File: src/rtl/control_sequencer.sv
// rtl/control_sequencer.sv - hardwired fetch/execute control unit driving the DataPath control inputs
module control_sequencer #(
    parameter int MEM_TIMEOUT = 15,
    parameter int TMR_WIDTH   = 4
) (
    input  logic        clock,
    input  logic        clear,
    input  logic        run,
    input  logic        mem_ready,
    input  logic [31:0] ir,
    output logic        PCout,
    output logic        PCin,
    output logic        IncPC,
    output logic        MARin,
    output logic        Read,
    output logic        MDRin,
    output logic        MDRout,
    output logic        IRin,
    output logic        Yin,
    output logic        Zin,
    output logic        Zhighout,
    output logic        Zlowout,
    output logic        HIin,
    output logic        LOin,
    output logic [15:0] Rin,
    output logic [15:0] Rout,
    output logic [4:0]  alu_op,
    output logic [3:0]  state_out,
    output logic        instr_done,
    output logic        halted,
    output logic        illegal,
    output logic        bus_error
);

    typedef enum logic [3:0] {
        S_IDLE = 4'd0,
        S_T0   = 4'd1,
        S_T1   = 4'd2,
        S_W    = 4'd3,
        S_T2   = 4'd4,
        S_T3   = 4'd5,
        S_T4   = 4'd6,
        S_T5   = 4'd7,
        S_T6   = 4'd8,
        S_HALT = 4'd9
    } state_t;

    localparam logic [TMR_WIDTH-1:0] TIMEOUT_CNT = TMR_WIDTH'(MEM_TIMEOUT);

    state_t               state;
    state_t               state_next;
    logic [TMR_WIDTH-1:0] wait_cnt;
    logic                 cnt_load;
    logic                 cnt_inc;
    logic                 timeout_hit;

    logic [4:0]  opcode;
    logic [15:0] ra_oh;
    logic [15:0] rb_oh;
    logic [15:0] rc_oh;
    logic        is_rtype;
    logic        is_unary;
    logic        is_muldiv;
    logic        is_nop;
    logic        is_halt;
    logic        unused_ir;

    assign opcode    = ir[31:27];
    assign ra_oh     = 16'd1 << ir[26:23];
    assign rb_oh     = 16'd1 << ir[22:19];
    assign rc_oh     = 16'd1 << ir[18:15];
    assign unused_ir = ^ir[14:0];
    assign state_out = state;

    always_comb begin
        is_rtype  = 1'b0;
        is_unary  = 1'b0;
        is_muldiv = 1'b0;
        is_nop    = 1'b0;
        is_halt   = 1'b0;
        case (opcode)
            5'b00011, 5'b00100, 5'b00101, 5'b00110, 5'b00111,
            5'b01000, 5'b01001, 5'b01010, 5'b01011: is_rtype  = 1'b1;
            5'b10001, 5'b10010:                     is_unary  = 1'b1;
            5'b01111, 5'b10000:                     is_muldiv = 1'b1;
            5'b11010:                               is_nop    = 1'b1;
            5'b11011:                               is_halt   = 1'b1;
            default: ;
        endcase
    end

    always_ff @(posedge clock or posedge clear) begin
        if (clear) begin
            state <= S_IDLE;
        end else begin
            state <= state_next;
        end
    end

    always_ff @(posedge clock or posedge clear) begin
        if (clear) begin
            wait_cnt  <= '0;
            bus_error <= 1'b0;
        end else begin
            if (cnt_load) begin
                wait_cnt <= TMR_WIDTH'(1);
            end else if (cnt_inc) begin
                wait_cnt <= wait_cnt + TMR_WIDTH'(1);
            end
            if (timeout_hit) begin
                bus_error <= 1'b1;
            end
        end
    end

    always_comb begin
        state_next  = state;
        cnt_load    = 1'b0;
        cnt_inc     = 1'b0;
        timeout_hit = 1'b0;
        PCout       = 1'b0;
        PCin        = 1'b0;
        IncPC       = 1'b0;
        MARin       = 1'b0;
        Read        = 1'b0;
        MDRin       = 1'b0;
        MDRout      = 1'b0;
        IRin        = 1'b0;
        Yin         = 1'b0;
        Zin         = 1'b0;
        Zhighout    = 1'b0;
        Zlowout     = 1'b0;
        HIin        = 1'b0;
        LOin        = 1'b0;
        Rin         = '0;
        Rout        = '0;
        alu_op      = '0;
        instr_done  = 1'b0;
        halted      = 1'b0;
        illegal     = 1'b0;
        case (state)
            S_IDLE: begin
                if (run) state_next = S_T0;
            end
            S_T0: begin
                PCout      = 1'b1;
                MARin      = 1'b1;
                IncPC      = 1'b1;
                Zin        = 1'b1;
                state_next = S_T1;
            end
            S_T1: begin
                Zlowout = 1'b1;
                PCin    = 1'b1;
                Read    = 1'b1;
                MDRin   = 1'b1;
                if (mem_ready) begin
                    state_next = S_T2;
                end else begin
                    state_next = S_W;
                    cnt_load   = 1'b1;
                end
            end
            S_W: begin
                Read  = 1'b1;
                MDRin = 1'b1;
                // A late mem_ready still completes the fetch even on the timeout cycle
                if (mem_ready) begin
                    state_next = S_T2;
                end else if (wait_cnt == TIMEOUT_CNT) begin
                    state_next  = S_HALT;
                    timeout_hit = 1'b1;
                end else begin
                    cnt_inc = 1'b1;
                end
            end
            S_T2: begin
                MDRout     = 1'b1;
                IRin       = 1'b1;
                state_next = S_T3;
            end
            S_T3: begin
                if (is_rtype) begin
                    Rout       = rb_oh;
                    Yin        = 1'b1;
                    state_next = S_T4;
                end else if (is_unary) begin
                    Rout       = rb_oh;
                    alu_op     = opcode;
                    Zin        = 1'b1;
                    state_next = S_T4;
                end else if (is_muldiv) begin
                    Rout       = ra_oh;
                    Yin        = 1'b1;
                    state_next = S_T4;
                end else if (is_nop) begin
                    instr_done = 1'b1;
                    state_next = S_IDLE;
                end else if (is_halt) begin
                    instr_done = 1'b1;
                    state_next = S_HALT;
                end else begin
                    illegal    = 1'b1;
                    state_next = S_IDLE;
                end
            end
            S_T4: begin
                state_next = S_IDLE;
                if (is_rtype) begin
                    Rout       = rc_oh;
                    alu_op     = opcode;
                    Zin        = 1'b1;
                    state_next = S_T5;
                end else if (is_unary) begin
                    Zlowout    = 1'b1;
                    Rin        = ra_oh;
                    instr_done = 1'b1;
                end else if (is_muldiv) begin
                    Rout       = rb_oh;
                    alu_op     = opcode;
                    Zin        = 1'b1;
                    state_next = S_T5;
                end
            end
            S_T5: begin
                state_next = S_IDLE;
                if (is_rtype) begin
                    Zlowout    = 1'b1;
                    Rin        = ra_oh;
                    instr_done = 1'b1;
                end else if (is_muldiv) begin
                    Zlowout    = 1'b1;
                    LOin       = 1'b1;
                    state_next = S_T6;
                end
            end
            S_T6: begin
                Zhighout   = 1'b1;
                HIin       = 1'b1;
                instr_done = 1'b1;
                state_next = S_IDLE;
            end
            S_HALT: begin
                halted = 1'b1;
            end
            default: state_next = S_IDLE;
        endcase
    end

endmodule

File: config.mk
export PLATFORM = asap7
export DESIGN_NAME = control_sequencer
export DESIGN_NICKNAME = d
export VERILOG_FILES = /design/src/rtl/control_sequencer.sv
export SDC_FILE = /design/constraint.sdc
export NUM_CORES = 1
export LEC_CHECK = 0
export BUFFER_PORTS_ARGS = -buffer_cell BUFx2_ASAP7_75t_R
export CAP_MARGIN = 40
export CORE_ASPECT_RATIO = 1.75
export CORE_MARGIN = 3
export CORE_UTILIZATION = 49
export CORNER = TC
export DETAILED_ROUTE_END_ITERATION = 6
export PLACE_DENSITY = 0.83
export REMOVE_ABC_BUFFERS = 1
export SYNTH_ARGS = -nofsm -noshare
export SYNTH_HDL_FRONTEND = slang
export SYNTH_SLANG_ARGS = --single-unit
File: constraint.sdc
# times in ps, capacitances in fF
create_clock -name clock -period 297 [get_ports clock]
set_input_delay 29.7 -clock clock [delete_from_list [all_inputs] [get_ports clock]]
set_output_delay 29.7 -clock clock [all_outputs]
set_load 1 [all_outputs]
File: asap7_excerpts/config.mk
# Excerpt of asap7/config.mk
# A value set with ?= is a default, which the design's own settings replace.
export DONT_USE_CELLS          = *x1p*_ASAP7* *xp*_ASAP7*
export DONT_USE_CELLS          += SDF* ICG*
export IO_PLACER_H             ?= M4
export IO_PLACER_V             ?= M5
export MIN_ROUTING_LAYER       ?= M2
export MIN_CLK_ROUTING_LAYER   ?= M4
export MAX_ROUTING_LAYER       ?= M7
File: asap7_excerpts/tech.lef
# Excerpt of asap7/lef/asap7_tech_1x_201209.lef
LAYER M2
  TYPE ROUTING ;
  DIRECTION HORIZONTAL ;
  WIDTH 0.018 ;
  PITCH 0.045 0.036 ;
END M2
LAYER M3
  TYPE ROUTING ;
  DIRECTION VERTICAL ;
  PITCH 0.036 ;
  WIDTH 0.018 ;
END M3
LAYER M4
  TYPE ROUTING ;
  DIRECTION HORIZONTAL ;
  PITCH 0.048 ;
  WIDTH 0.024 ;
END M4
LAYER M5
  TYPE ROUTING ;
  DIRECTION VERTICAL ;
  PITCH 0.048 ;
  WIDTH 0.024 ;
END M5
LAYER M6
  TYPE ROUTING ;
  DIRECTION HORIZONTAL ;
  PITCH 0.064 ;
  WIDTH 0.032 ;
END M6
LAYER M7
  TYPE ROUTING ;
  DIRECTION VERTICAL ;
  PITCH 0.064 ;
  WIDTH 0.032 ;
  TYPE ROUTING ;
  DIRECTION VERTICAL ;
END M7
# Excerpt of asap7/lef/asap7sc7p5t_28_R_1x_220121a.lef
SITE asap7sc7p5t
  CLASS CORE ;
  SIZE 0.054 BY 0.270 ;
END asap7sc7p5t
File: asap7_excerpts/setRC.tcl
# Excerpt of asap7/setRC.tcl
# kohm/um and fF/um, for estimates until the routed wires are extracted.
set_layer_rc -layer M2 -resistance 4.62311E-02 -capacitance 1.84542E-01
set_layer_rc -layer M3 -resistance 3.63251E-02 -capacitance 1.53955E-01
set_layer_rc -layer M4 -resistance 2.03083E-02 -capacitance 1.89434E-01
set_layer_rc -layer M5 -resistance 1.93005E-02 -capacitance 1.71593E-01
set_layer_rc -layer M6 -resistance 1.18619E-02 -capacitance 1.76146E-01
set_layer_rc -layer M7 -resistance 1.25311E-02 -capacitance 1.47030E-01
set_wire_rc -signal -resistance 3.23151E-02 -capacitance 1.73323E-01
set_wire_rc -clock -resistance 5.13971E-02 -capacitance 1.44549E-01
File: asap7_excerpts/cells.lib
/* Parts of the Liberty data used for synthesis and timing (excerpt, values as in the source).
   Cells: for some kinds of gate, the type with the most total area after synthesis of the first
   run. It also covers part of the worst setup path after layout of the first run. Some of that
   path's arcs have their delay table, with only the index points near the path's slews and loads.
   Of an arc's conditions, only those that set its delay on the path are kept. Units and nominal
   conditions, the same in each file, are given once. Everything else is left out. */
/* asap7/lib/NLDM/asap7sc7p5t_AO_RVT_TT_nldm_211120.lib.gz */
library (asap7sc7p5t_AO_RVT_TT_nldm_211120) {
  delay_model : table_lookup;
  capacitive_load_unit (1,ff);
  leakage_power_unit : "1pW";
  time_unit : "1ps";
  voltage_unit : "1V";
  nom_temperature : 25;
  nom_voltage : 0.7;
  operating_conditions (PVT_0P7V_25C) {
    process : 1;
    temperature : 25;
    voltage : 0.7;
  }
  lu_table_template (delay_template_7x7_x1) {
    variable_1 : input_net_transition;
    variable_2 : total_output_net_capacitance;
  }
  cell (AO32x1_ASAP7_75t_R) {
    area : 0.11664;
    leakage_power () {
      value : 118.948;
    }
    pin (Y) {
      direction : output;
      function : "(A1 * A2 * A3) + (B1 * B2)";
      max_capacitance : 46.08;
      timing () {
        related_pin : "B2";
        timing_sense : positive_unate;
        timing_type : combinational;
        when : "(A1 * A2 * !A3 * B1)";
        cell_rise (delay_template_7x7_x1) {
          index_1 ("10, 20, 40");
          index_2 ("2.88, 5.76, 11.52");
          values ( \
            "34.4384, 46.3885, 69.2966", \
            "36.6939, 48.6538, 71.5708", \
            "40.776, 52.785, 75.7383" \
          );
        }
      }
    }
    pin (A1) {
      direction : input;
      capacitance : 0.502399;
    }
    pin (A2) {
      direction : input;
      capacitance : 0.416872;
    }
    pin (A3) {
      direction : input;
      capacitance : 0.465327;
    }
    pin (B1) {
      direction : input;
      capacitance : 0.443051;
    }
    pin (B2) {
      direction : input;
      capacitance : 0.401133;
    }
  }
}
/* asap7/lib/NLDM/asap7sc7p5t_INVBUF_RVT_TT_nldm_220122.lib.gz */
library (asap7sc7p5t_INVBUF_RVT_TT_nldm_211120) {
  lu_table_template (delay_template_7x7_x1) {
    variable_1 : input_net_transition;
    variable_2 : total_output_net_capacitance;
  }
  cell (BUFx3_ASAP7_75t_R) {
    area : 0.08748;
    pin (Y) {
      direction : output;
      function : "A";
      max_capacitance : 92.16;
      timing () {
        related_pin : "A";
        timing_sense : positive_unate;
        timing_type : combinational;
        cell_rise (delay_template_7x7_x1) {
          index_1 ("10, 20, 40");
          index_2 ("1.44, 2.88");
          values ( \
            "17.108, 19.5031", \
            "20.3993, 22.7706", \
            "25.6271, 28.069" \
          );
        }
      }
    }
    pin (A) {
      direction : input;
      capacitance : 0.62959;
    }
  }
  cell (INVx2_ASAP7_75t_R) {
    area : 0.05832;
    pin (Y) {
      direction : output;
      function : "!A";
      max_capacitance : 92.16;
      timing () {
        related_pin : "A";
        timing_sense : negative_unate;
        timing_type : combinational;
        cell_rise (delay_template_7x7_x1) {
          index_1 ("20, 40, 80");
          index_2 ("1.44, 2.88, 5.76");
          values ( \
            "11.0707, 14.8192, 20.7805", \
            "14.8689, 20.0835, 27.8112", \
            "20.0249, 27.2426, 38.1003" \
          );
        }
      }
    }
    pin (A) {
      direction : input;
      capacitance : 1.19281;
    }
  }
}
/* asap7/lib/NLDM/asap7sc7p5t_SEQ_RVT_TT_nldm_220123.lib */
library (asap7sc7p5t_SEQ_RVT_TT_nldm_220123) {
  lu_table_template (delay_template_7x7) {
    variable_1 : input_net_transition;
    variable_2 : total_output_net_capacitance;
  }
  cell (DFFASRHQNx1_ASAP7_75t_R) {
    area : 0.37908;
    leakage_power () {
      value : 288.555;
    }
    pin (QN) {
      direction : output;
      function : "IQN";
      max_capacitance : 46.08;
      timing () {
        related_pin : "CLK";
        timing_sense : non_unate;
        timing_type : rising_edge;
        cell_fall (delay_template_7x7) {
          index_1 ("5, 10, 20");
          index_2 ("1.44, 2.88");
          values ( \
            "58.133, 67.2161", \
            "59.8579, 68.9454", \
            "63.2169, 72.3062" \
          );
        }
      }
    }
    pin (CLK) {
      direction : input;
      capacitance : 0.462899;
    }
    pin (D) {
      direction : input;
      capacitance : 0.561679;
    }
    pin (RESETN) {
      direction : input;
      capacitance : 0.73979;
    }
    pin (SETN) {
      direction : input;
      capacitance : 1.07945;
    }
    ff (IQN,IQNN) {
      clear : "!SETN";
      clocked_on : "CLK";
      next_state : "!D";
      preset : "!RESETN";
    }
  }
}
/* asap7/lib/NLDM/asap7sc7p5t_SIMPLE_RVT_TT_nldm_211120.lib.gz */
library (asap7sc7p5t_SIMPLE_RVT_TT_nldm_211120) {
  lu_table_template (delay_template_7x7_x1) {
    variable_1 : input_net_transition;
    variable_2 : total_output_net_capacitance;
  }
  cell (AND3x1_ASAP7_75t_R) {
    area : 0.08748;
    leakage_power () {
      value : 100.76;
    }
    pin (Y) {
      direction : output;
      function : "(A * B * C)";
      max_capacitance : 46.08;
    }
    pin (A) {
      direction : input;
      capacitance : 0.589755;
    }
    pin (B) {
      direction : input;
      capacitance : 0.553015;
    }
    pin (C) {
      direction : input;
      capacitance : 0.55229;
    }
  }
  cell (AND4x1_ASAP7_75t_R) {
    area : 0.10206;
    pin (Y) {
      direction : output;
      function : "(A * B * C * D)";
      max_capacitance : 46.08;
      timing () {
        related_pin : "D";
        timing_sense : positive_unate;
        timing_type : combinational;
        cell_rise (delay_template_7x7_x1) {
          index_1 ("5, 10, 20");
          index_2 ("0.72, 1.44");
          values ( \
            "29.5886, 33.749", \
            "30.4969, 34.6569", \
            "32.0554, 36.2086" \
          );
        }
      }
    }
    pin (A) {
      direction : input;
      capacitance : 0.59462;
    }
    pin (B) {
      direction : input;
      capacitance : 0.552521;
    }
    pin (C) {
      direction : input;
      capacitance : 0.549304;
    }
    pin (D) {
      direction : input;
      capacitance : 0.567779;
    }
  }
}
After elaboration in Yosys (flattened, before gate mapping). Cells that the tools add are included.

Register bits after elaboration: 9. Logic and storage cells: 119.

Eq/ne operators: 27. Muxes and demuxes: 77. Shifts and indexed selects: 3. Add/subtract/negate cells: 1. Bitwise logic cells: 1. Reduce and logical (&&, ||, !) cells: 7.

Operators with widths (count): two-way mux 16 bit (9); case mux 16 bit (2 select lines) (2); two-way mux 4 bit (12); left shift 1 x 4 -> 16 bit, first input constant (3); two-way mux 1 bit (40); case mux 4 bit (9 select lines) (1); == test 5 x 4 -> 1 bit, second input constant (5); == test 5 bit, second input constant (5); two-way mux 5 bit (5); == test 5 x 3 -> 1 bit, second input constant (4); == test 4 x 3 -> 1 bit, second input constant (4); == test 4 bit, second input constant (3); two-way mux 3 bit (4); case mux 5 bit (2 select lines) (1); OR reduction 9 bit (1); == test 4 x 2 -> 1 bit, second input constant (2); case mux 1 bit (3 select lines) (2); OR reduction 2 bit (3); == test 5 x 2 -> 1 bit, second input constant (1); adder 4 x 1 -> 4 bit, second input constant (1); == test 4 x 1 -> 1 bit, second input constant (1); logical NOT 4 bit (1); case mux 1 bit (4 select lines) (1); != test 3 bit, second input constant (1); other kinds (4) (4).

Logic depth before layout (Yosys ltp). Gate-level depths: netlist of the first run.

Depth in word-level cells: 8. Gate-level depth with buffers: 6. Mapped depth without buffers: 5.

Worst setup path after synthesis of the first run. No wires, ideal clock.

Kind: register to output. Start: register state[1] (netlist: state_out[1]). End: output port Rin[0]. Path slack: 18.7 ps. Required time: 267.3 ps. Stages on the path, launching flop included: 7. Data arrival time: 248.6 ps. Path buffers: 2. Cell sequence: DFFASRHQNx1 -> INVx3 -> AND4x2 -> AO32x1 -> BUFx3 -> BUFx6f -> AND3x1.

Cells in the longest elaborated chain, start to end: 2. Elaborated cells between the ends (all ways): 3. Those cells by class: eq/ne (2); mux (1).

Ends and longest elaborated chain: start, declared (RTL line 50) `state_t state;`; start signal, assigned (RTL line 96) `state <= state_next;`; == test 4 x 3 -> 1 bit (RTL line 141) `case (state)`; case mux 16 bit (2 select lines) (*) (RTL line 141); end, declared (RTL line 25) `output logic [15:0] Rin,`.

Every way passes the cells marked *; elsewhere a longest branch is shown, timed or not.

Worst setup path in the final report of the first run.
Start: register state[2] (netlist: state_out[2]). End: output port Rin[11].

Same word-level chain as after synthesis.

Cells and area after synthesis of the first run, for the excerpt's cell types.
Cells by type: AO32x1 (count 36, area of all instances 4.199 um2); DFFASRHQNx1 (count 9, area of all instances 3.412 um2); AND3x1 (count 30, area of all instances 2.624 um2); AND4x1 (count 10, area of all instances 1.021 um2); BUFx3 (count 6, area of all instances 0.525 um2); INVx2 (count 2, area of all instances 0.117 um2); other types (29) (count 149, area of all instances 13.530 um2); all cells (count 242, area of all instances 25.428 um2).

Slew, load and delay along the final worst setup path of the first run. With extracted wires. A load is pins plus wire; the timer also models wire resistance, so a delay can differ from the table's value at that load.

Kind: register to output. Clock arrival at the launching flip-flop: 40.6 ps.

Arcs: DFFASRHQNx1 (pins CLK->QN, transitions rise->fall, wire delay to the input 0.0 ps, input transition 18.3 ps, load 2.50 fF, arc delay 69.1 ps); INVx2 (pins A->Y, transitions fall->rise, wire delay to the input 0.4 ps, input transition 36.2 ps, load 1.42 fF, arc delay 14.1 ps); AND4x2 (pins C->Y, transitions rise->rise, wire delay to the input 0.1 ps, input transition 15.5 ps, load 2.61 fF, arc delay 41.2 ps); AO32x1 (pins B2->Y, transitions rise->rise, wire delay to the input 0.3 ps, input transition 22.6 ps, load 3.75 fF, arc delay 40.6 ps); BUFx6f (pins A->Y, transitions rise->rise, wire delay to the input 0.7 ps, input transition 40.1 ps, load 5.38 fF, arc delay 26.7 ps); AND4x1 (pins D->Y, transitions rise->rise, wire delay to the input 0.6 ps, input transition 13.5 ps, load 1.07 fF, arc delay 33.0 ps); BUFx3 (pins A->Y, transitions rise->rise, wire delay to the input 0.2 ps, input transition 17.8 ps, load 1.88 fF, arc delay 20.3 ps).

Data arrival time: 288.3 ps. Required time: 267.3 ps. Path slack: -21.0 ps.

==> summary.md, run 1 <==
| Metric | Value |
|---|---|
| Outcome | `complete, but fails checks` |
| Failing checks | `setup timing` |
| Slew @ Worst Pin | `75.7 ps` |
| Post-synthesis cell type count | `35` |
| Worst setup SP type | `register` |
| Hpwl dp | `763 um` |
| Final ANT Viol Nets | `0` |
| Drt pass-1 iters | `4` |
| First-pass GRT wire length | `1.39 mm` |
| Post-Layout Inst Area | `34.8 um2` |
| Final hold viol count | `0` |
| CP cell instances | `INVx2 -> AND4x2 -> AO32x1 -> BUFx6f -> AND4x1 -> BUFx3` |
| Leakage power | `35.0 nW` |
| Final setup margin | `-21.0 ps` |
| IO Pins | `95` |
| Filler instances | `286` |
| Via-to-Cell Ratio | `7.47` |
| GRT overflow | `0` |
| Post-CTS Hold Buffers | `0` |
| Worst skew pair latency | `41 ps` |
| Storage cell area | `between 3 and 4 um2` |
| Gate count after technology mapping | `242` |
| Area leader, netlist | `AO32x1` |
| Reg power frac | `0.162` |
| Minimum hold slack | `around 1.7 ps` |
| Syn avg cell area | `~0.11 um2` |
| CP max stage delay | `69 ps` |
| Switching portion of total power | `0.455` |
| Slew margin rel. | `0.763` |
| Nets | `370` |
| Pwr Density | `10900 nW/um2` |
| Setup-failing EPs final | `19` |
| Core box area | `49.6 um2` |
| P_int | `just over 200 uW` |
| Critical path peak fanout | `8` |
| Maximum VDD drop | `0.00672 V` |
| CTS Buf Count | `3` |
| Final Util | `0.702` |
| CTS clk-pin slew, worst paths | `18 ps` |
| Crit path time final | `roughly 320 ps` |
| M4 wire len | `115 um` |
| FF-to-FF End | `wait_cnt[2]` |
| Fmax | `between 3 and 4 GHz` |
| Number of global-route vias before repair | `2693` |
| Worst R2R Setup Slack | `11 ps` |
| Syn-to-layout area delta | `36.9%` |
| FF-to-FF path depth | `6` |
| WL M2 | `231 um` |
| MaxCap Viol Count | `0` |
| Setup TNS | `-269 ps` |
| Required time worst endpoint | `~270 ps` |
| Ys Warns | `1` |
| Syn Std Cell Area | `~25 um2` |
| Clk root buf | `BUFx2` |
| Die height | `approximately 16 um` |
| CTS Sinks | `9` |
| Diodes inserted | `0` |
| CTS tree | `done` |
| Highest routed metal layer | `M5` |
| Vias | `2994` |
| # DRC | `0` |
| Slew Limit Fails | `0` |
| Cell Area, Placed | `around 33 um2` |
| Worst clock skew | `2.27 ps` |
| M3 wire len | `516 um` |
| All-Layer GR Usage | `0.0595` |
| # port buffers | `slightly below 80` |
| Hold crit path type | `input port to async pin` |
| Routed len/inst | `2.39 um` |
| Worst setup EP type | `output port` |
| Initial DRC count | `124` |
| Unrepaired setup endpoints after global routing | `yes` |
| Clk pwr share | `0.071` |
| Synth Register Bits | `9` |
| Max clock buf depth | `2` |
| Slowest CP cell | `DFFASRHQNx1` |
| Fin crit share | `1.07` |
| Comb pwr share | `0.767` |
| Total power draw | `379 uW` |
| Switching component of the power | `173 uW` |
| Critical path arrival | `288 ps` |
| RR Startpoint | `state_out[0]` |
| Sequential fraction of the synthesis area | `0.134` |
| DIE AREA | `roughly 180 um2` |
| # rows | `34` |
| Top cell type's share of synthesized area | `0.165` |
| Share of post-route cells with drive strength above 1 | `0.498` |
| Placer Congestion | `0.566` |
| Die Width | `roughly 11 um` |
| Htree depth | `1` |
| Synth area leaders | `AO32x1, DFFASRHQNx1, AND3x1, AND2x2, OA21x2` |
| Final wirelength | `~960 um` |
| Pin count of the biggest net entering global routing | `19` |
| Crit Path Class | `register to output port` |
| Starting Density | `0.513` |
| Area occupied by multi-input gates | `19.4 um2` |
[synthesized netlist by cell type (all sizes together)]
cell	number
AO32	36
AND3	31
INV	26
AND2	23
BUF	22
AO21	12
OA21	12
AND4	11
NOR2	11
DFFASRHQN	9
AO22	7
OR2	7
OA211	6
AND5	5
OR3	4
NAND2	3
OAI21	3
AO221	2
OR4	2
OR5	2
AOI21	1
AOI22	1
OA22	1
OA31	1
OA33	1
TIEHI	1
XNOR2	1
XOR2	1
[cell type report]
cell class              instances  area share
repair buffers                101       0.233
flip-flops and latches          9      0.0980
inverters                      26      0.0344
well taps                      68      0.0570
multi-input cells             184       0.558
clock buffers                   4     0.00838
tie cells                       9      0.0113
[power by group through the flow]
stage / sequential [mW] / clock, mW / combinational [mW]
4_1_cts: 0.0602 / 0.0260 / 0.276
3_3_place_gp: 0.0628 / 0 / 0.249
6_report: 0.0614 / 0.0269 / 0.291
2_1_floorplan: 0.0701 / 0 / 0.153
3_5_place_dp: 0.0630 / 0 / 0.252
5_1_grt: 0.0620 / 0.0289 / 0.301
[cell families (layout without fill, tap and decap cells)]
group / Yosys count / count (layout) / share of synthesized area
other: 1 / 9 / 0.00172
AND/OR/NAND/NOR: 99 / 99 / 0.358
flip-flops: 9 / 9 / 0.134
XOR/XNOR: 2 / 2 / 0.0132
buffers and inverters: 48 / 131 / 0.119
AO/OA/AOI/OAI: 83 / 83 / 0.374
[worst max-delay path: cells and delay by family, from the launching register on]
kind | cells | cell delay, ps
compound gates | 1 | 41
buf+inv | 3 | 61
flops | 1 | 69
simple gates | 2 | 74
[worst max path at each step]
| stage | start | to | slack (ps) |
|---|---|---|---|
| after global placement | ir[31] | alu_op[0] | 4 |
| final | state_out[2] | Rin[11] | -21 |
| after floorplan | state_out[2] | Rin[15] | -25 |
| after detailed placement | ir[31] | alu_op[1] | 4 |
| after CTS | state_out[2] | Rin[15] | -9 |
| after global routing | state_out[2] | Rin[11] | -27 |
[repair_timing]
action,in CTS,in global routing
cloned,1,0
resized for setup,20,12
setup buffers,8,4
setup endpoints to repair,21,29
pin swaps,2,5
[placed cells by master (no fill, tap or decap), drive strengths merged, types with 5 or more instances in the layout]
master	netlist	final
NOR2	11	11
TIEHI	1	9
OA211	6	6
AND5	5	5
AO21	12	12
AND3	31	31
AND2	23	23
INV	26	26
AO22	7	7
OR2	7	7
AO32	36	36
AND4	11	11
OA21	12	12
BUF	22	105
DFFASRHQN	9	9
[per-layer routing]
layer,vias to the layer above,global-route usage
M4,76,0.0256
M2,1529,0.0867
M6,0,0
M7,-,0
M3,282,0.141
M1,1107,-
M5,0,0.0341
[registers in the layout (all words and copies together), names as in the netlist]
register	count
state_out	4
wait_cnt	4
bus_error	1
[stage by stage]
step	worst slack [ps]	cells
CTS	-9.43	398
floorplan	-24.8	228
global placement	4.39	385
finish	-21.0	401
global route	-26.7	401
detailed placement	3.98	385
Power figures use the tool's default switching activity.
==> run 2: changes to the inputs <==
--- a/config.mk
+++ b/config.mk
@@ -8,12 +8,12 @@
 export BUFFER_PORTS_ARGS = -buffer_cell BUFx2_ASAP7_75t_R
 export CAP_MARGIN = 40
 export CORE_ASPECT_RATIO = 1.75
-export CORE_MARGIN = 3
 export CORE_UTILIZATION = 49
 export CORNER = TC
 export DETAILED_ROUTE_END_ITERATION = 6
 export PLACE_DENSITY = 0.83
 export REMOVE_ABC_BUFFERS = 1
+export SLEW_MARGIN = 40
 export SYNTH_ARGS = -nofsm -noshare
 export SYNTH_HDL_FRONTEND = slang
 export SYNTH_SLANG_ARGS = --single-unit
==> run 2 against run 1 <==
Against the previous run: via count rose by 1.1%; largest cell class unchanged; the run still ends with setup timing unresolved; power fell by 0.91%; critical endpoint unchanged; setup slack better by 9.1 ps; final area is 0.59% lower.
==> summary.md, run 2 (synthesis gave the netlist of run 1 again) <==
| Metric | Value |
|---|---|
| Final hold viol count | `0 (unchanged)` |
| CP max stage delay | `70 ps (about the same)` |
| Die height | `11.5 um (-26%)` |
| Nets | `367 (-0.81%)` |
| Drt pass-1 iters | `4 (unchanged)` |
| Switching component of the power | `169 uW (-1.8%)` |
| Placed cell count | `386 (+0.26%)` |
| Crit Path Class | `register to output port` |
| Via-to-Cell Ratio | `7.60 (+1.8%)` |
| Setup-failing EPs final | `16 (-3)` |
| Storage cell area | `3.41 um2 (unchanged)` |
| Post-CTS Hold Buffers | `0 (unchanged)` |
| P_int | `206 uW (-0.12%)` |
| Reg power frac | `0.160 (-0.002)` |
| Pin count of the biggest net entering global routing | `19 (unchanged)` |
| Share of post-route cells with drive strength above 1 | `0.497 (-0.00153)` |
| # port buffers | `79 (unchanged)` |
| # DRC | `0 (unchanged)` |
| Worst setup SP type | `register` |
| Starting Density | `0.513 (unchanged)` |
| All-Layer GR Usage | `0.105 (+0.0455)` |
| Slew @ Worst Pin | `72.1 ps (-3.65 ps)` |
| Hold crit path type | `input port to async pin` |
| Final wirelength | `786 um (-18%)` |
| Fmax | `3.24 GHz (+3.0%)` |
| Area occupied by multi-input gates | `19.4 um2 (unchanged)` |
| Vias | `3026 (+1.1%)` |
| First-pass GRT wire length | `1.22 mm (-12%)` |
| Worst R2R Setup Slack | `20 ps (+9 ps)` |
| Leakage power | `34.3 nW (-1.9%)` |
| Placer Congestion | `0.546 (-3.5%)` |
| DIE AREA | `85.8 um2 (-52%)` |
| Final ANT Viol Nets | `0 (unchanged)` |
| Most frequent cells in the layout | `BUFx2, BUFx3, AO32x1` |
| Commonest non-fill, non-tap cell in the layout | `BUFx2` |
| Clk root buf | `BUFx2` |
| CTS tree | `done` |
| Routed len/inst | `1.97 um (-17%)` |
| Final setup margin | `-11.9 ps (+9.13 ps)` |
| Htree depth | `1 (unchanged)` |
| Worst skew pair latency | `39 ps (about the same)` |
| GRT Max-Usage Layer | `M3` |
| Diodes inserted | `0 (unchanged)` |
| Critical path's top delay family | `simple AND/OR/NAND/NOR gates` |
| IO Pins | `95 (unchanged)` |
| Max clock buf depth | `2 (unchanged)` |
| Worst clock skew | `2.21 ps (-0.0590 ps)` |
| # rows | `34 (unchanged)` |
| CTS clk-pin slew, worst paths | `18 ps (about the same)` |
| Switching portion of total power | `0.451 (-0.00431)` |
| Clk pwr share | `0.069 (-0.002)` |
| Die Width | `7.45 um (-35%)` |
| GR Layer Usage M4 | `0.0202 (-0.00541)` |
| Failing checks | `setup timing` |
| Pwr Density | `10900 nW/um2 (-0.32%)` |
| Critical path peak fanout | `8 (unchanged)` |
| Slew Limit Fails | `0 (unchanged)` |
| Slew margin rel. | `0.775 (+0.0114)` |
| GR Util M3 | `0.252 (+0.111)` |
| Comb pwr share | `0.771 (+0.004)` |
| Worst setup EP type | `output port` |
| GRT overflow | `0 (unchanged)` |
| CP cell instances | `INVx3 -> AND4x2 -> AO32x1 -> BUFx6f -> AND4x1 -> BUFx3` |
| Syn-to-layout area delta | `36.1%` |
| CTS Sinks | `9 (unchanged)` |
| Filler instances | `279 (-2.4%)` |
| Core box area | `49.6 um2 (unchanged)` |
| Required time worst endpoint | `267 ps (about the same)` |
| Final std cells w/o fill | `398 (-0.75%)` |
| Slowest CP cell | `DFFASRHQNx1` |
| FF-to-FF path depth | `7 (+1)` |
| Initial DRC count | `91 (-27%)` |
| FF-to-FF End | `wait_cnt[2]` |
| Hpwl dp | `617 um (-19%)` |
| Crit path time final | `309 ps (-9.13 ps)` |
| WP buf/inv | `3 (unchanged)` |
| MaxCap Viol Count | `0 (unchanged)` |
| RR Startpoint | `state_out[0]` |
| M2 Usage GRT | `0.185 (+0.0981)` |
| Fin crit share | `1.04 (-0.0307)` |
| Critical path arrival | `279 ps (-9 ps)` |
| Post-place setup slack | `2.68 ps (-1.30 ps)` |
| Number of global-route vias before repair | `2742 (+1.8%)` |
| Maximum VDD drop | `0.00886 V (+32%)` |
| Outcome | `complete, but fails checks` |
| Unrepaired setup endpoints after global routing | `yes` |
| Final Util | `0.698 (-0.00412)` |
| CTS Buf Count | `3 (unchanged)` |
| Total power draw | `376 uW (-0.91%)` |
-- run 2: cell count changes in the layout (fill, tap and decap cells not counted), sizes merged --
cell,change
BUF,-3
-- run 2: what timing repair did --
item | CTS | global route
pin swaps | 2 | 0
setup buffers | 6 | 1
resized for setup | 17 | 14
setup endpoints to repair | 21 | 27
cloned | 1 | 0
-- run 2: power by group through the flow --
stage	Clock (mW)	Combinational (mW)	Sequential, mW
4_1_cts	0.0257	0.270	0.0599
5_1_grt	0.0268	0.298	0.0613
2_1_floorplan	0	0.153	0.0701
3_5_place_dp	0	0.250	0.0643
6_report	0.0261	0.290	0.0601
3_3_place_gp	0	0.247	0.0640
-- run 2: how the worst max path moves through the flow --
stage / startpoint / endpoint / slack, ps / cells after the start
detailed placement: ir[31] / alu_op[1] / 3 / 7
finish: state_out[1] / Rin[11] / -12 / 6
floorplan: state_out[2] / Rin[15] / -25 / 4
CTS: state_out[1] / Rin[7] / -11 / 6
global route: state_out[1] / Rin[14] / -19 / 6
global placement: ir[31] / Rout[15] / 6 / 7
-- run 2: cell type report --
| class | count | area share |
|---|---|---|
| Tie cell | 9 | 0.0114 |
| Sequential cell | 9 | 0.0986 |
| Clock buffer | 4 | 0.00843 |
| Tap cell | 68 | 0.0573 |
| Timing Repair Buffer | 98 | 0.228 |
| Inverter | 26 | 0.0346 |
| Multi-Input combinational cell | 184 | 0.561 |
-- run 2: through the flow --
step,area [um2],TNS (ps),hold slack (ps)
after CTS,33.8,-142,3.59
final,34.6,-155,2.39
after global routing,34.6,-283,2.98
after floorplan,23.9,-343,27.3
after detailed placement,32.7,0,47.8
after global placement,32.7,0,47.9
-- run 2: per-layer routing --
layer / vias up / routed length, um / part of all wire
M4: 64 / 71 / 0.090
M1: 1101 / - / -
M2: 1584 / 211 / 0.27
M6: 0 / 0 / 0
M3: 277 / 454 / 0.58
M5: 0 / 48 / 0.061
M7: - / 0 / 0
==> run 3: changes to the inputs <==
--- a/config.mk
+++ b/config.mk
@@ -8,10 +8,11 @@
 export BUFFER_PORTS_ARGS = -buffer_cell BUFx2_ASAP7_75t_R
 export CAP_MARGIN = 40
 export CORE_ASPECT_RATIO = 1.75
-export CORE_UTILIZATION = 49
+export CORE_UTILIZATION = 44
 export CORNER = TC
 export DETAILED_ROUTE_END_ITERATION = 6
-export PLACE_DENSITY = 0.83
+export GPL_TIMING_DRIVEN = 0
+export PLACE_DENSITY = 0.79
 export REMOVE_ABC_BUFFERS = 1
 export SLEW_MARGIN = 40
 export SYNTH_ARGS = -nofsm -noshare
==> constraint.sdc (replaced) <==
# times in ps, capacitances in fF
create_clock -name clock -period 280 [get_ports clock]
set_input_delay 28 -clock clock [delete_from_list [all_inputs] [get_ports clock]]
set_output_delay 28 -clock clock [all_outputs]
set_load 1 [all_outputs]
==> run 3 against run 2 <==
Against the previous run: the flow finishes with violations (hold timing, setup timing); count of clock-buffer cells in the layout is the same; power grew 18%; setup slack lost 8.9 ps; die area grew 8.8%; final cell count grew 3.8%; critical path depth is the same; utilization shrank 4.1 points; routed wire length grew 7.1%; global-route usage grew 0.17 points; register-to-register slack lost 18 ps; sequential power grew 4.8%; worst hold slack lost 2.5 ps; largest cell class unchanged; largest power group unchanged; highest routed layer unchanged.
==> summary.md, run 3 (synthesis gave the netlist of run 1 again) <==
| Metric | Value |
|---|---|
| Die Width | `7.75 um (+4.0%)` |
| Hpwl dp | `579 um (-6.1%)` |
| Routed len/inst | `2.04 um (+3.2%)` |
| # port buffers | `79 (unchanged)` |
| Worst setup EP type | `output port` |
| Diodes inserted | `0 (unchanged)` |
| Nets | `378 (+3.0%)` |
| Final std cells w/o fill | `413 (+3.8%)` |
| Maximum VDD drop | `0.00786 V (-11%)` |
| Max clock buf depth | `2 (unchanged)` |
| CTS tree | `done` |
| Fmax | `3.33 GHz` |
| IO Pins | `95 (unchanged)` |
| Post-Layout Inst Area | `36.2 um2 (+4.7%)` |
| All-Layer GR Usage | `0.107 (+0.00166)` |
| Htree depth | `1 (unchanged)` |
| Fin crit share | `1.07` |
| Final ANT Viol Nets | `0 (unchanged)` |
| Syn-to-layout area delta | `42.4%` |
| Vias | `3133 (+3.5%)` |
| Number of global-route vias before repair | `2876 (+4.9%)` |
| Starting Density | `0.461 (-0.0516)` |
| Initial DRC count | `95 (+4.4%)` |
| Slew margin rel. | `0.767 (-0.00738)` |
| DIE AREA | `93.4 um2 (+8.8%)` |
| Commonest non-fill, non-tap cell in the layout | `BUFx2` |
| Filler instances | `327 (+17%)` |
| Via-to-Cell Ratio | `7.59 (-0.22%)` |
| GRT overflow | `0 (unchanged)` |
| Final wirelength | `842 um (+7.1%)` |
| Share of post-route cells with drive strength above 1 | `0.519 (+0.0221)` |
| Post-CTS Hold Buffers | `0 (unchanged)` |
| # DRC | `0 (unchanged)` |
| Slew @ Worst Pin | `74.5 ps (+2.36 ps)` |
| M3 wire len | `479 um (+5.5%)` |
| Drt pass-1 iters | `4 (unchanged)` |
| Core box area | `55.1 um2 (+11%)` |
| CTS clk-pin slew, worst paths | `19 ps (about the same)` |
| # rows | `36 (+5.9%)` |
| CTS Sinks | `9 (unchanged)` |
| Die height | `12.1 um (+4.6%)` |
| Slew Limit Fails | `0 (unchanged)` |
| Hold crit path type | `input port to async pin` |
| Worst skew pair latency | `40 ps (about the same)` |
| M4 wire len | `82 um (+15%)` |
| Crit Path Class | `register to output port` |
| Final hold viol count | `2 (+2)` |
| Cell Area, Placed | `31.8 um2 (-2.8%)` |
| First-pass GRT wire length | `1.32 mm (+8.5%)` |
| Worst setup SP type | `register` |
| Setup-failing EPs final | `40 (+24)` |
| Most frequent cells in the layout | `BUFx2, BUFx3, AO32x1` |
| Total power draw | `444 uW (+18%)` |
| Outcome | `complete, but fails checks` |
| Crit path time final | `around 300 ps` |
| Placer Congestion | `0.521 (-4.6%)` |
| Unrepaired setup endpoints after global routing | `yes` |
| Minimum hold slack | `-0.135 ps (-2.52 ps)` |
| Clk root buf | `BUFx2` |
| Critical path arrival | `273 ps (-6 ps)` |
| Failing checks | `hold timing, setup timing` |
| Pwr Density | `12300 nW/um2 (+13%)` |
| WL M2 | `224 um (+6.2%)` |
| Placed cell count | `379 (-1.8%)` |
| Final setup margin | `-20.7 ps (-8.86 ps)` |
| Worst clock skew | `2.40 ps (+0.192 ps)` |
| Pin count of the biggest net entering global routing | `19 (unchanged)` |
| Required time worst endpoint | `252 ps (-15 ps)` |
| Leakage power | `36.1 nW (+5.1%)` |
| CTS Buf Count | `3 (unchanged)` |
| Critical path peak fanout | `8 (unchanged)` |
| MaxCap Viol Count | `0 (unchanged)` |
run 3: changes by cell type in the layout (fill, tap and decap cells not counted), moves of 2 or more:
cell / delta
AND2x2: -2
AND3x1: -2
AND3x2: +2
AO32x2: +2
BUFx2: -2
BUFx3: +8
run 3: critical path: stages (launching register included):
cell         delay, ps
DFFASRHQNx1         73
INVx3               13
AND4x2              49
OA31x2              36
AO21x1              21
AND2x2              23
BUFx3               16
run 3: area by class of cell:
cell class | count | area, um2 | share of cell area
Clock buffer | 4 | 0.292 | 0.00805
Inverter | 26 | 1.21 | 0.0334
Multi-Input combinational cell | 189 | 20.4 | 0.562
Sequential cell | 9 | 3.41 | 0.0942
Tap cell | 72 | 2.10 | 0.0580
Tie cell | 9 | 0.394 | 0.0109
Timing Repair Buffer | 104 | 8.46 | 0.233
run 3: report_power, final:
group	switching (mW)	total [mW]	internal, mW
sequential	0.0107	0.0630	0.0523
combinational	0.173	0.353	0.180
clock	0.0142	0.0286	0.0144
total	0.197	0.444	0.247
run 3: routing by layer:
metal  share of wire  vias to the layer above  GRT usage
M5             0.067                        0     0.0498
M7                 0                        -          0
M6                 0                        0          0
M4             0.097                       67     0.0153
M2              0.27                     1643      0.193
M3              0.57                      284      0.250
M1                 -                     1139          -
run 3: final timing paths:
check                                   from            to  slack (ps)  cells after the start
worst min register to register     bus_error     bus_error          55                      1
worst min-delay path                   clear   wait_cnt[2]        -0.1                      2
max in group asynchronous              clear  state_out[2]         261                      2
min in group clock                       run  state_out[0]          18                      2
worst max register to register  state_out[1]  state_out[1]           2                      7
worst max-delay path            state_out[1]     alu_op[1]         -21                      6
run 3: timing repair:
item,4_1_cts,5_1_grt
gates resized for setup,38,4
setup buffers,23,2
pin swaps,19,4
gates cloned,5,0
endpoints found under the setup margin,50,43
run 3: per-stage QoR:
| step | TNS, ps | utilization | worst slack (ps) | hold WS (ps) |
|---|---|---|---|---|
| 4_1_cts | -280 | 0.649 | -14.8 | 1.76 |
| 2_1_floorplan | -651 | - | -40.1 | 25.6 |
| 6_report | -437 | 0.657 | -20.7 | -0.135 |
| 3_5_place_dp | -1974 | 0.577 | -93.4 | 46.4 |
| 5_1_grt | -598 | 0.657 | -23.0 | -0.0483 |
| 3_3_place_gp | -1916 | 0.577 | -91.4 | 46.3 |
